File: src/rtl/mips_pkg.sv
// -----------------------------------------------------------------------------
// mips_pkg
// Shared definitions for the MIPS_32 front end: major opcode values, the
// fetch-unit state encoding and the default halt instruction word.
// No ports (package).
// -----------------------------------------------------------------------------
package mips_pkg;

    // Major opcode values (instr[31:26]) seen by the ALU / register file
    localparam logic [5:0] OP_RTYPE = 6'b000000;
    localparam logic [5:0] OP_BEQ   = 6'b000100;
    localparam logic [5:0] OP_BNE   = 6'b000101;
    localparam logic [5:0] OP_BGEZ  = 6'b000001;
    localparam logic [5:0] OP_LUI   = 6'b001111;

    // Instruction word that stops the fetch unit
    localparam logic [31:0] HALT_WORD_DEFAULT = 32'hFFFF_FFFF;

    // Fetch unit control states
    typedef enum logic [1:0] {
        IDLE = 2'b00,
        REQ  = 2'b01,
        HOLD = 2'b10,
        HALT = 2'b11
    } fetch_state_e;

endpackage : mips_pkg

File: src/rtl/next_pc_calc.sv
// -----------------------------------------------------------------------------
// next_pc_calc
// Combinational next program counter: pc + 4, plus the ALU byte offset when
// the branch is taken. 32-bit modulo arithmetic; the result is forced to a
// word address.
// Ports:
//   pc            in  32  current program counter
//   branch        in  1   branch taken
//   branch_offset in  32  signed byte offset (two's complement)
//   next_pc       out 32  following program counter, bits [1:0] = 0
// -----------------------------------------------------------------------------
module next_pc_calc (
    input  logic [31:0] pc,
    input  logic        branch,
    input  logic [31:0] branch_offset,
    output logic [31:0] next_pc
);

    logic [31:0] offset_s;
    logic [31:0] sum_s;

    // Select the branch offset and form the word-aligned sum
    always_comb begin
        offset_s = 32'd0;
        if (branch) begin
            offset_s = branch_offset;
        end else begin
            offset_s = 32'd0;
        end
        // Adding a signed offset as unsigned gives the right wrap modulo 2^32
        sum_s   = pc + 32'd4 + offset_s;
        next_pc = sum_s & 32'hFFFF_FFFC;
    end

endmodule : next_pc_calc

File: src/rtl/instr_fetch_unit.sv
// -----------------------------------------------------------------------------
// instr_fetch_unit
// Front end of the single-issue MIPS_32 datapath. Holds the PC, fetches one
// instruction per request/acknowledge handshake, presents the decoded fields
// until downstream signals exec_done, then advances the PC (taking the ALU
// branch decision into account). A fetched HALT_WORD stops the unit until reset.
// Ports:
//   clk, reset                      clock, synchronous active-high reset
//   imem_req/imem_addr (out)        fetch request and byte address (= pc)
//   imem_ack/imem_rdata (in)        memory response
//   instr_valid (out)               fields below are valid
//   opcode/rs/rt/rd/funct/immediate decoded fields of the held instruction
//   pc (out)                        address of the held instruction
//   exec_done/branch/branch_offset  downstream consume + ALU branch result
//   halted (out)                    halt instruction fetched (sticky)
// -----------------------------------------------------------------------------
module instr_fetch_unit
    import mips_pkg::*;
#(
    parameter logic [31:0] RESET_PC  = 32'h0000_0000,
    parameter logic [31:0] HALT_WORD = HALT_WORD_DEFAULT
) (
    input  logic        clk,
    input  logic        reset,
    output logic        imem_req,
    output logic [31:0] imem_addr,
    input  logic        imem_ack,
    input  logic [31:0] imem_rdata,
    output logic        instr_valid,
    output logic [5:0]  opcode,
    output logic [4:0]  rs,
    output logic [4:0]  rt,
    output logic [4:0]  rd,
    output logic [5:0]  funct,
    output logic [15:0] immediate,
    output logic [31:0] pc,
    input  logic        exec_done,
    input  logic        branch,
    input  logic [31:0] branch_offset,
    output logic        halted
);

    fetch_state_e state_r;
    fetch_state_e state_next_s;
    logic [31:0]  pc_r;
    logic [31:0]  pc_next_s;
    logic [31:0]  pc_calc_s;
    logic [31:0]  instr_r;
    logic [31:0]  instr_next_s;
    logic         req_r;
    logic         valid_r;
    logic         halted_r;

    next_pc_calc u_next_pc (
        .pc            (pc_r),
        .branch        (branch),
        .branch_offset (branch_offset),
        .next_pc       (pc_calc_s)
    );

    // Next-state, next-pc and instruction-capture logic
    always_comb begin
        state_next_s = state_r;
        pc_next_s    = pc_r;
        instr_next_s = instr_r;
        case (state_r)
            IDLE: begin
                state_next_s = REQ;
            end
            REQ: begin
                if (imem_ack) begin
                    instr_next_s = imem_rdata;
                    if (imem_rdata == HALT_WORD) begin
                        state_next_s = HALT;
                    end else begin
                        state_next_s = HOLD;
                    end
                end else begin
                    state_next_s = REQ;
                end
            end
            HOLD: begin
                if (exec_done) begin
                    pc_next_s    = pc_calc_s;
                    state_next_s = REQ;
                end else begin
                    state_next_s = HOLD;
                end
            end
            HALT: begin
                // pc keeps the halt instruction's address
                state_next_s = HALT;
            end
            default: begin
                state_next_s = IDLE;
            end
        endcase
    end

    // State, pc, instruction register and registered status outputs
    always_ff @(posedge clk) begin
        if (reset) begin
            state_r  <= IDLE;
            pc_r     <= RESET_PC;
            instr_r  <= 32'd0;
            req_r    <= 1'b0;
            valid_r  <= 1'b0;
            halted_r <= 1'b0;
        end else begin
            state_r  <= state_next_s;
            pc_r     <= pc_next_s;
            instr_r  <= instr_next_s;
            // Status flags are registered from the next state so they line
            // up with the state they describe
            req_r    <= (state_next_s == REQ);
            valid_r  <= (state_next_s == HOLD);
            halted_r <= (state_next_s == HALT);
        end
    end

    assign imem_req    = req_r;
    assign imem_addr   = pc_r;
    assign pc          = pc_r;
    assign instr_valid = valid_r;
    assign halted      = halted_r;
    assign opcode      = instr_r[31:26];
    assign rs          = instr_r[25:21];
    assign rt          = instr_r[20:16];
    assign rd          = instr_r[15:11];
    assign funct       = instr_r[5:0];
    assign immediate   = instr_r[15:0];

endmodule : instr_fetch_unit

File: config.mk
export PLATFORM = asap7
export DESIGN_NAME = instr_fetch_unit
export DESIGN_NICKNAME = d
export VERILOG_FILES = /design/src/rtl/mips_pkg.sv /design/src/rtl/next_pc_calc.sv /design/src/rtl/instr_fetch_unit.sv
export SDC_FILE = /design/constraint.sdc
export NUM_CORES = 1
export LEC_CHECK = 0
export CORE_ASPECT_RATIO = 0.6
export CORE_MARGIN = 3
export CORE_UTILIZATION = 30
export CORNER = BC
export CTS_CLUSTER_SIZE = 20
export DETAILED_ROUTE_END_ITERATION = 8
export DONT_BUFFER_PORTS = 1
export PLACE_DENSITY_LB_ADDON = 0.3
export SLEW_MARGIN = 20
export SYNTH_ARGS = -nofsm -noshare
export SYNTH_HDL_FRONTEND = slang
export SYNTH_HIERARCHICAL = 1
export SYNTH_MINIMUM_KEEP_SIZE = 0
export SYNTH_SLANG_ARGS = --single-unit
File: constraint.sdc
# times in ps, capacitances in fF
create_clock -name clk -period 390 [get_ports clk]
set_input_delay 19.5 -clock clk [delete_from_list [all_inputs] [get_ports clk]]
set_output_delay 19.5 -clock clk [all_outputs]
set_load 5 [all_outputs]
==> impl_metrics.sql, run 1 <==
INSERT INTO impl_metrics (metric_group, metric, value, unit) VALUES
('global_route', 'grt_start_max_net_pins', '82', ''),
('routing', 'postRouteAntennaNets', '0', ''),
('finish', 'area.growth.synth_to_final', '7.05', '%'),
('yosys', 'ys_seq_elements', '69', ''),
('finish', 'final_cell_area', '97.7', 'um^2'),
('run', 'timing.max_cap.violations', '0', ''),
('finish', 'num_antenna_cells', '0', ''),
('finish', 'most_common_library_cell_in_the_layout_ignoring_fill_and_taps', 'NAND2x1_ASAP7_75t_R', ''),
('clocking', 'tritoncts.num_buffers', '9', ''),
('timing', 'timing.final.crit_period', '339', 'ps'),
('routing', 'first_pass_drt_iterations', '4', ''),
('timing', 'relSlewSlack', '0.339', ''),
('floorplanning', 'die_y', '19.5', 'um'),
('setup_path', 'path_max_fanout', '5', ''),
('yosys', 'synth_top_area_cells', 'DFFHQNx1_ASAP7_75t_R 22%, OA211x2_ASAP7_75t_R 10%, NAND2x1_ASAP7_75t_R 9.6%, XNOR2x2_ASAP7_75t_R 7.6%, XOR2x2_ASAP7_75t_R 7.0%', ''),
('routing', 'vias_per_cell', '7.53', ''),
('timing', 'hold_viol_final', '0', ''),
('timing', 'timing_max_transition_violations_final', '0', ''),
('setup_path', 'crit_path_capture_type', 'flip-flop', ''),
('setup_path', 'cells_on_worst_reg2reg_path', '14', ''),
('timing', 'final_min_period_over_clock_period', '0.869', ''),
('routing', 'drt-total-wl', '2460', 'um'),
('clocking', 'cts_sinks', '69', ''),
('yosys', 'yosys.cell_types.count', '45', ''),
('setup_path', 'crit_path_start_kind', 'flip-flop', ''),
('power_and_ir_drop', 'peakVddDrop', '2.46', 'mV'),
('finish', 'fin_nets', '871', ''),
('place', 'detailed_place.area', '89.9', 'um^2'),
('timing', 'report.final.setup_viol', '0', ''),
('clocking', 'clk_transition_reported_paths', '13', 'ps'),
('global_route', 'first_global_vias', '6006', ''),
('place', 'routabilityCongestion', '0.547', ''),
('power_and_ir_drop', 'total_power', '807', 'uW'),
('floorplanning', 'initial_core_utilization', '0.307', ''),
('yosys', 'mappedNetlistArea', '91.3', 'um^2'),
('yosys', 'netlist.area_leader.share', '0.220', ''),
('timing', 'achievable-frequency', '2950', 'MHz'),
('routing', 'number_of_vias_in_the_routed_layout', '6808', ''),
('floorplanning', 'floorplan.rows', '49', ''),
('floorplanning', 'floorplan.die_area', '556', 'um^2'),
('run_status', 'outcome', 'finished clean', ''),
('global_route', 'grt_pass1_wl', '3590', 'um'),
('clocking', 'cts_root_buf', 'BUFx8_ASAP7_75t_R', ''),
('yosys', 'postSynthAreaPerCell', '0.119', 'um^2'),
('routing', 'post-route-drc-count', '0', ''),
('yosys', 'synth_flop_cell', 'DFFHQNx1_ASAP7_75t_R', ''),
('finish', 'instances_no_fill', '904', ''),
('finish', 'layout.filler_cells', '1407', ''),
('timing', 'skew', '2.54', 'ps'),
('finish', 'commonest_non_fill_non_tap_cells_in_the_layout', '100 x NAND2x1_ASAP7_75t_R, 88 x INVx1_ASAP7_75t_R, 81 x OA211x2_ASAP7_75t_R', ''),
('floorplanning', 'core_area', '297', 'um^2'),
('power_and_ir_drop', 'pwr_density_cell', '8260', 'nW/um^2'),
('place', 'numPortBuffers', '0', ''),
('routing', 'drt_iter0_markers', '174', ''),
('clocking', 'cts_tree', 'done', ''),
('place', 'detailedPlacementHpwl', '1930', 'um'),
('floorplanning', 'ios', '179', ''),
('yosys', 'synth_async_sr_flop_share', '0', ''),
('power_and_ir_drop', 'p_leak', '0.0702', 'uW'),
('clocking', 'number_of_buffers_on_the_longest_clock_path', '2', ''),
('setup_path', 'path_class', 'reg2reg', ''),
('clocking', 'worstSkewPairLatency', '43', 'ps'),
('setup_path', 'worst_path_arrival', '374', 'ps'),
('clocking', 'cts_resized', '0', ''),
('routing', 'routed_wire_length_per_instance', '2.73', 'um'),
('timing', 'rsz0062_at_grt', 'no', ''),
('yosys', 'yosysWarnings', '33', ''),
('floorplanning', 'floorplan.die.width', '28.5', 'um'),
('global_route', 'globalRoute.totalOverflow', '0', ''),
('setup_path', 'critPathRequiredTime', '425', 'ps'),
('finish', 'seq_area', '20.1', 'um^2');
[synth_stat cells, types with 2 or more instances]
library cell	count
NOR3x1_ASAP7_75t_R	2
AO31x2_ASAP7_75t_R	5
OR2x2_ASAP7_75t_R	12
OA211x2_ASAP7_75t_R	81
NOR2x1_ASAP7_75t_R	11
AND5x1_ASAP7_75t_R	6
NAND2x1_ASAP7_75t_R	100
BUFx3_ASAP7_75t_R	10
XNOR2x1_ASAP7_75t_R	5
AOI221x1_ASAP7_75t_R	2
AOI21x1_ASAP7_75t_R	6
BUFx6f_ASAP7_75t_R	7
AO221x1_ASAP7_75t_R	9
INVx1_ASAP7_75t_R	88
AO22x1_ASAP7_75t_R	2
AND4x1_ASAP7_75t_R	25
DFFHQNx1_ASAP7_75t_R	69
AND2x2_ASAP7_75t_R	46
BUFx2_ASAP7_75t_R	57
XNOR2x2_ASAP7_75t_R	43
INVx2_ASAP7_75t_R	2
AO32x1_ASAP7_75t_R	4
OAI21x1_ASAP7_75t_R	9
OR3x1_ASAP7_75t_R	9
XOR2x2_ASAP7_75t_R	40
AND3x1_ASAP7_75t_R	35
XOR2x1_ASAP7_75t_R	4
AO21x1_ASAP7_75t_R	37
AOI22x1_ASAP7_75t_R	4
AO33x2_ASAP7_75t_R	4
BUFx4f_ASAP7_75t_R	4
NAND3x1_ASAP7_75t_R	4
MAJx2_ASAP7_75t_R	12
OA21x2_ASAP7_75t_R	4
[per-stage QoR]
step	hold WS, ps	worst slack (ps)	util
after floorplan	22.9	23.2	-
after global placement	24.6	49.5	0.303
after detailed placement	24.2	46.3	0.303
after CTS	1.61	48.8	0.329
after global routing	1.80	35.4	0.329
final	3.62	51.2	0.329
[state kept, by name, summed over array words and instances (netlist names)]
register and cells:
instr_valid 1, imem_addr 32, state_r 2, imem_req 1
halted 1, instr_r 32
[area by class of cell]
type	count	share of cell area
well taps	98	0.0293
clock inverters	2	0.00149
repair buffers	98	0.0770
multi-input cells	531	0.621
flip-flops and latches	69	0.206
clock buffers	14	0.0240
tie cells	2	0.000896
inverters	90	0.0406
[path summary, 6_finish.rpt]
kind / endpoint / slack (ps) / from
worst max register to register: imem_addr[29] / 51 / imem_addr[1]
worst min register to register: imem_req / 55 / state_r[1]
worst min-delay path: imem_req / 4 / exec_done
worst max-delay path: imem_addr[29] / 51 / imem_addr[1]
[worst max-delay path, stage by stage (launching register included)]
cell	delay, ps
DFFHQNx1_ASAP7_75t_R	39
INVx1_ASAP7_75t_R	19
XOR2x2_ASAP7_75t_R	29
AND4x1_ASAP7_75t_R	22
INVx1_ASAP7_75t_R	9
FAx1_ASAP7_75t_R	27
AND2x2_ASAP7_75t_R	23
NAND3x1_ASAP7_75t_R	10
AO21x1_ASAP7_75t_R	19
AOI221x1_ASAP7_75t_R	21
AO221x1_ASAP7_75t_R	31
AO31x2_ASAP7_75t_R	22
AO221x1_ASAP7_75t_R	22
XNOR2x1_ASAP7_75t_R	16
OA211x2_ASAP7_75t_R	20
[power by group]
group / leakage [uW] / switching, uW / total, uW / internal (uW)
registers: 0.0113 / 11.1 / 301 / 290
logic: 0.0568 / 128 / 241 / 113
clock network: 0.00214 / 108 / 264 / 156
[kinds of logic (layout without fill, tap and decap cells)]
kind of cell / after synthesis / after routing / share of synthesized area
compound gates: 172 / 172 / 0.224
xor+xnor: 92 / 92 / 0.163
fa+ha+maj: 13 / 13 / 0.0195
buf+inv: 168 / 204 / 0.115
flops: 69 / 69 / 0.220
other cells: 1 / 2 / 0.000479
simple gates: 254 / 254 / 0.258
[routing by layer]
layer  wire (um)  share of wire  vias to the layer above  track usage
M1             -              -                     2637            -
M2           998           0.41                     3557        0.114
M3           958           0.39                      437       0.0848
M4           292           0.12                      177       0.0338
M5           214          0.087                        0       0.0258
M6             0              0                        0            0
M7             0              0                        -            0
[timing repair]
action | in CTS | in global routing
setup buffers | 0 | 0
endpoints found under the setup margin | 0 | 0
hold endpoints to repair | 36 | 0
hold buffers | 72 | 0
Note: power is estimated with default switching activity, not from simulation.
==> run 2, diff against run 1 <==
--- a/config.mk
+++ b/config.mk
@@ -12,7 +12,9 @@
 export CTS_CLUSTER_SIZE = 20
 export DETAILED_ROUTE_END_ITERATION = 8
 export DONT_BUFFER_PORTS = 1
+export HOLD_SLACK_MARGIN = 8.0
 export PLACE_DENSITY_LB_ADDON = 0.3
+export REMOVE_ABC_BUFFERS = 1
 export SLEW_MARGIN = 20
 export SYNTH_ARGS = -nofsm -noshare
 export SYNTH_HDL_FRONTEND = slang
==> impl_metrics.sql, run 2 (synthesis results as in run 1) <==
INSERT INTO impl_metrics (metric_group, metric, value, unit) VALUES
('setup_path', 'worst_r2r_endpoint', 'imem_addr[27]', ''),
('setup_path', 'crit_path_capture_type', 'flip-flop', ''),
('worst_hold_path', 'holdPathEnd', 'state_r[0]', ''),
('setup_path', 'worst_path_largest_cell_delay', '41', 'ps'),
('place', 'numPortBuffers', '0', ''),
('floorplanning', 'floorplan.rows', '49', ''),
('timing', 'setup-tns-final', '0', 'ps'),
('power_and_ir_drop', 'total_power', '880', 'uW'),
('finish', 'fin_nets', '910', ''),
('setup_path', 'reg2reg_slack', '54', 'ps'),
('power_and_ir_drop', 'p_leak', '0.0729', 'uW'),
('timing', 'timing.final.crit_period', '336', 'ps'),
('timing', 'final_min_period_over_clock_period', '0.862', ''),
('setup_path', 'path_buf_inv', '3', ''),
('timing', 'timing_max_transition_violations_final', '0', ''),
('setup_path', 'r2r-start', 'imem_addr[1]', ''),
('setup_path', 'path_class', 'reg2reg', ''),
('clocking', 'clk_transition_reported_paths', '13', 'ps'),
('routing', 'maxUsedRoutingLayer', 'M5', ''),
('floorplanning', 'initial_core_utilization', '0.307', ''),
('power_and_ir_drop', 'pwr_density_cell', '8670', 'nW/um^2'),
('setup_path', 'worst_path_dominant_cell_family', 'compound AO/OA/AOI/OAI gates', ''),
('routing', 'routed_wire_length_per_instance', '2.66', 'um'),
('clocking', 'cts_sinks', '69', ''),
('timing', 'rsz0062_at_grt', 'no', ''),
('floorplanning', 'floorplan.die.width', '28.5', 'um'),
('timing', 'max_slew.worst_pin.slew', '200', 'ps'),
('floorplanning', 'die_y', '19.5', 'um'),
('routing', 'first_pass_drt_iterations', '4', ''),
('routing', 'detail_route.wirelength.m2', '1040', 'um'),
('timing', 'achievable-frequency', '2970', 'MHz'),
('clocking', 'worstSkewPairLatency', '44', 'ps'),
('routing', 'routed-wl-m4', '243', 'um'),
('clocking', 'cts_root_buf', 'BUFx8_ASAP7_75t_R', ''),
('setup_path', 'cp_common_cell', 'AO21x1_ASAP7_75t_R', ''),
('clocking', 'number_of_buffers_on_the_longest_clock_path', '2', ''),
('global_route', 'grt_pass1_wl', '3640', 'um'),
('power_and_ir_drop', 'peakVddDrop', '3.45', 'mV'),
('routing', 'number_of_vias_in_the_routed_layout', '7036', ''),
('timing', 'skew', '3.26', 'ps'),
('routing', 'm3_length', '1020', 'um'),
('place', 'routabilityCongestion', '0.543', ''),
('finish', 'commonest_non_fill_non_tap_cells_in_the_layout', '109 x BUFx2_ASAP7_75t_R, 100 x NAND2x1_ASAP7_75t_R, 88 x INVx1_ASAP7_75t_R', ''),
('setup_path', 'worst_path_arrival', '370', 'ps'),
('global_route', 'groute.usage.overall', '0.0526', ''),
('timing', 'fin_ws', '53.7', 'ps'),
('setup_path', 'path_max_fanout', '5', ''),
('clocking', 'cts_tree', 'done', ''),
('clocking', 'tritoncts.num_buffers', '9', ''),
('setup_path', 'crit_path_start_kind', 'flip-flop', ''),
('routing', 'drt-total-wl', '2510', 'um'),
('floorplanning', 'core_area', '297', 'um^2'),
('timing', 'report.final.setup_viol', '0', ''),
('global_route', 'first_global_vias', '6165', ''),
('routing', 'drt_iter0_markers', '199', ''),
('setup_path', 'worst_setup_startpoint', 'imem_addr[1]', ''),
('run_status', 'outcome', 'finished clean', ''),
('routing', 'postRouteAntennaNets', '0', ''),
('finish', 'num_antenna_cells', '0', ''),
('finish', 'area.growth.synth_to_final', '11.2', '%'),
('worst_hold_path', 'holdPathStages', '3', ''),
('finish', 'most_common_library_cell_in_the_layout_ignoring_fill_and_taps', 'BUFx2_ASAP7_75t_R', ''),
('setup_path', 'crit_chain', 'INVx1 > BUFx3 > AND3x1 > INVx1 > FAx1 > AND2x2 > NAND3x1 > AO21x1 > AOI221x1 > AO221x1 > AO21x1 > AO21x1 > XOR2x2 > OA211x2', ''),
('finish', 'final_layout_size_suffix_gt1_frac', '0.489', ''),
('setup_path', 'cp_slowest_cell', 'DFFHQNx1_ASAP7_75t_R', ''),
('floorplanning', 'ios', '179', ''),
('floorplanning', 'floorplan.die_area', '556', 'um^2'),
('setup_path', 'cells_on_worst_reg2reg_path', '14', ''),
('run', 'timing.max_cap.violations', '0', ''),
('routing', 'vias_per_cell', '7.46', ''),
('setup_path', 'critPathRequiredTime', '424', 'ps'),
('finish', 'layout.core_utilization', '0.342', ''),
('clocking', 'clock_tree.htree_level_count', '3', ''),
('place', 'detailedPlacementHpwl', '1890', 'um'),
('place', 'place_worst_setup_slack', '50.4', 'ps'),
('worst_hold_path', 'worstHoldStart', 'imem_rdata[24]', ''),
('routing', 'post-route-drc-count', '0', ''),
('worst_hold_path', 'timing.hold.worst.class', 'in2reg', ''),
('timing', 'relSlewSlack', '0.376', ''),
('clocking', 'postCtsSetupBuffers', '0', ''),
('timing', 'hold_viol_final', '0', ''),
('global_route', 'globalRoute.totalOverflow', '0', ''),
('global_route', 'grt_start_max_net_pins', '82', '');
[run 2: cell types whose count changed in the layout (fill, tap and decap cells not counted)]
cell | before | now
BUFx4f_ASAP7_75t_R | 2 | 0
INVx6_ASAP7_75t_R | 0 | 3
BUFx12_ASAP7_75t_R | 2 | 1
CKINVDCx6p67_ASAP7_75t_R | 0 | 1
INVx3_ASAP7_75t_R | 2 | 0
BUFx24_ASAP7_75t_R | 0 | 2
BUFx2_ASAP7_75t_R | 73 | 109
BUFx3_ASAP7_75t_R | 26 | 27
BUFx6f_ASAP7_75t_R | 0 | 1
[run 2: report_power, final]
| group | leakage [uW] | switching [uW] | internal, uW |
|---|---|---|---|
| combinational | 0.0588 | 132 | 119 |
| clock | 0.00292 | 130 | 200 |
| sequential | 0.0113 | 11.0 | 289 |
| total | 0.0729 | 272 | 607 |
[run 2: area by class of cell]
cell class / instances / area (um^2)
multi-input combinational: 531 / 60.6
clock buffer: 12 / 2.68
sequential: 69 / 20.1
timing repair buffer: 137 / 10.5
inverter: 90 / 3.97
tap: 98 / 2.86
tie: 2 / 0.0875
fill: 1416 / 196
clock inverter: 4 / 0.700
[run 2: tightest hold or removal path: cells and delay by family]
kind            cells  cell delay (ps)
simple gates        2               28
compound gates      1               22
[run 2: per-layer routing]
metal	up-vias	GRT usage
M2	3758	0.117
M4	172	0.0277
M7	-	0
M6	0	0
M1	2713	-
M3	393	0.0885
M5	0	0.0269
[run 2: worst max-delay path by stage]
stage / endpoint / slack (ps) / cells past startpoint
floorplan: imem_addr[29] / 32 / 14
global placement: imem_addr[27] / 54 / 14
detailed placement: imem_addr[27] / 50 / 14
CTS: imem_addr[27] / 52 / 14
global route: imem_addr[27] / 42 / 14
finish: imem_addr[27] / 54 / 14
[run 2: timing repair]
action,CTS,global route
hold endpoints to repair,37,3
hold buffers,105,4
gates resized for setup,0,0
[run 2: through the flow]
step | cell area (um^2) | std cells | hold slack (ps)
after floorplan | 84.8 | 692 | 22.9
after global routing | 102 | 943 | 14.2
final | 102 | 943 | 16.3
after CTS | 101 | 939 | 8.27
after global placement | 90.2 | 818 | 25.0
after detailed placement | 90.2 | 818 | 24.4
==> run 3, diff against run 2 <==
--- a/config.mk
+++ b/config.mk
@@ -9,6 +9,7 @@
 export CORE_MARGIN = 3
 export CORE_UTILIZATION = 30
 export CORNER = BC
+export CTS_BUF_LIST = BUFx16f_ASAP7_75t_R
 export CTS_CLUSTER_SIZE = 20
 export DETAILED_ROUTE_END_ITERATION = 8
 export DONT_BUFFER_PORTS = 1
==> impl_metrics.sql, run 3 (synthesis results as in run 1) <==
INSERT INTO impl_metrics (metric_group, metric, value, unit) VALUES
('finish', 'fin_nets', '874', ''),
('place', 'numPortBuffers', '0', ''),
('clocking', 'worstSkewPairLatency', '40', 'ps'),
('power_and_ir_drop', 'pwr_density_cell', '9620', 'nW/um^2'),
('place', 'post-place-cells', '818', ''),
('routing', 'postRouteAntennaNets', '0', ''),
('setup_path', 'path_max_fanout', '5', ''),
('routing', 'number_of_vias_in_the_routed_layout', '6879', ''),
('finish', 'area_occupied_by_multi_input_gates', '60.6', 'um^2'),
('timing', 'final_min_period_over_clock_period', '0.862', ''),
('setup_path', 'path_class', 'reg2reg', ''),
('setup_path', 'worst_path_arrival', '363', 'ps'),
('power_and_ir_drop', 'power.internal', '669', 'uW'),
('global_route', 'grt_pass1_wl', '3600', 'um'),
('floorplanning', 'floorplan.rows', '49', ''),
('place', 'detailed_place.area', '90.2', 'um^2'),
('timing', 'report.final.setup_viol', '0', ''),
('routing', 'routed_wire_length_per_instance', '2.74', 'um'),
('floorplanning', 'ios', '179', ''),
('place', 'routabilityCongestion', '0.543', ''),
('timing', 'rsz0062_at_grt', 'no', ''),
('global_route', 'first_global_vias', '6006', ''),
('timing', 'skew', '4.84', 'ps'),
('routing', 'drt-total-wl', '2490', 'um'),
('timing', 'timing_max_transition_violations_final', '0', ''),
('timing', 'setup-tns-final', '0', 'ps'),
('timing', 'fin_hold_ws', '10.3', 'ps'),
('finish', 'most_common_library_cell_in_the_layout_ignoring_fill_and_taps', 'NAND2x1_ASAP7_75t_R', ''),
('global_route', 'groute.usage.overall', '0.0520', ''),
('finish', 'commonest_non_fill_non_tap_cells_in_the_layout', '100 x NAND2x1_ASAP7_75t_R, 88 x INVx1_ASAP7_75t_R, 81 x OA211x2_ASAP7_75t_R', ''),
('run_status', 'outcome', 'finished clean', ''),
('power_and_ir_drop', 'seq_power_share', '0.314', ''),
('timing', 'relSlewSlack', '0.360', ''),
('run', 'timing.max_cap.violations', '0', ''),
('routing', 'post-route-drc-count', '0', ''),
('clocking', 'cts_root_buf', 'BUFx16f_ASAP7_75t_R', ''),
('global_route', 'grt_start_max_net_pins', '82', ''),
('timing', 'timing.final.crit_period', '336', 'ps'),
('finish', 'area.growth.synth_to_final', '9.35', '%'),
('finish', 'seq_area', '20.1', 'um^2'),
('clocking', 'clock_tree.htree_level_count', '3', ''),
('finish', 'final_layout_size_suffix_gt1_frac', '0.466', ''),
('routing', 'vias_per_cell', '7.58', ''),
('clocking', 'cts_tree', 'done', ''),
('routing', 'drt_iter0_markers', '194', ''),
('clocking', 'cts_sinks', '69', ''),
('timing', 'max_slew.worst_pin.slew', '205', 'ps'),
('routing', 'first_pass_drt_iterations', '4', ''),
('floorplanning', 'floorplan.die.width', '28.5', 'um'),
('place', 'detailedPlacementHpwl', '1890', 'um'),
('clocking', 'hold_buffer_count_at_cts', '73', ''),
('floorplanning', 'floorplan.die_area', '556', 'um^2'),
('floorplanning', 'core_area', '297', 'um^2'),
('floorplanning', 'die_y', '19.5', 'um'),
('finish', 'final_cell_area', '99.8', 'um^2'),
('power_and_ir_drop', 'power.combinational.fraction', '0.252', ''),
('setup_path', 'crit_path_capture_type', 'flip-flop', ''),
('setup_path', 'crit_path_start_kind', 'flip-flop', ''),
('worst_hold_path', 'timing.hold.worst.class', 'in2reg', ''),
('setup_path', 'critPathRequiredTime', '417', 'ps'),
('power_and_ir_drop', 'p_sw', '291', 'uW'),
('clocking', 'number_of_buffers_on_the_longest_clock_path', '2', ''),
('power_and_ir_drop', 'power.switching_fraction', '0.303', ''),
('finish', 'layout.filler_cells', '1408', ''),
('finish', 'instances_no_fill', '907', ''),
('clocking', 'cts_resized', '0', ''),
('clocking', 'postCtsSetupBuffers', '0', ''),
('timing', 'achievable-frequency', '2980', 'MHz'),
('global_route', 'globalRoute.totalOverflow', '0', ''),
('finish', 'num_antenna_cells', '0', ''),
('timing', 'hold_viol_final', '0', ''),
('floorplanning', 'initial_core_utilization', '0.307', ''),
('power_and_ir_drop', 'p_leak', '0.0725', 'uW'),
('clocking', 'clk_transition_reported_paths', '9', 'ps'),
('power_and_ir_drop', 'share_clk_of_total_power', '0.434', ''),
('power_and_ir_drop', 'peakVddDrop', '2.52', 'mV'),
('clocking', 'tritoncts.num_buffers', '9', '');
run 3: cell types whose count changed in the layout (fill, tap and decap cells not counted), sizes merged:
cell,delta
INV,+1
BUF,-37
run 3: power by group through the flow:
stage,logic (uW),clock network [uW],registers (uW)
global placement,223,0,308
global route,252,430,302
floorplan,204,0,307
detailed placement,222,0,308
finish,242,416,302
CTS,242,422,302
run 3: final timing paths:
| check | from | end | slack, ps | depth (start not counted) |
|---|---|---|---|---|
| worst max-delay path | imem_addr[1] | imem_addr[27] | 54 | 14 |
| worst min-delay path | reset | instr_valid | 10 | 4 |
| worst max register to register | imem_addr[1] | imem_addr[27] | 54 | 14 |
| worst min register to register | imem_addr[7] | imem_addr[7] | 57 | 2 |
run 3: area by class of cell:
type                       instances  area share
tie                                2    0.000877
multi-input combinational        531       0.608
timing repair buffer             101      0.0785
clock inverter                     5     0.00760
tap                               98      0.0286
clock buffer                      11      0.0354
inverter                          90      0.0397
sequential                        69       0.202
run 3: critical path, cell delays in order, from the launching register on:
cell and delay [ps]:
DFFHQNx1_ASAP7_75t_R 40, INVx1_ASAP7_75t_R 11, BUFx3_ASAP7_75t_R 24, AND3x1_ASAP7_75t_R 18, INVx1_ASAP7_75t_R 10, FAx1_ASAP7_75t_R 25, AND2x2_ASAP7_75t_R 23, NAND3x1_ASAP7_75t_R 15
AO21x1_ASAP7_75t_R 18, AOI221x1_ASAP7_75t_R 23, AO221x1_ASAP7_75t_R 33, AO21x1_ASAP7_75t_R 22, AO21x1_ASAP7_75t_R 18, XOR2x2_ASAP7_75t_R 24, OA211x2_ASAP7_75t_R 18
run 3: layer usage:
metal  GRT usage  part of all wire  up-vias  routed length [um]
M7             0                 0        -                   0
M6             0                 0        0                   0
M5        0.0266             0.085        0                 211
M4        0.0263             0.093      170                 232
M3        0.0870              0.40      375                1000
M2         0.117              0.42     3692                1050
M1             -                 -     2642                   -
run 3: per-stage QoR:
stage	setup slack (ps)	utilization	total power [uW]
global route	40.0	0.336	984
global placement	54.2	0.303	531
finish	54.0	0.336	960
detailed placement	50.4	0.303	531
floorplan	31.9	-	511
CTS	49.9	0.336	966
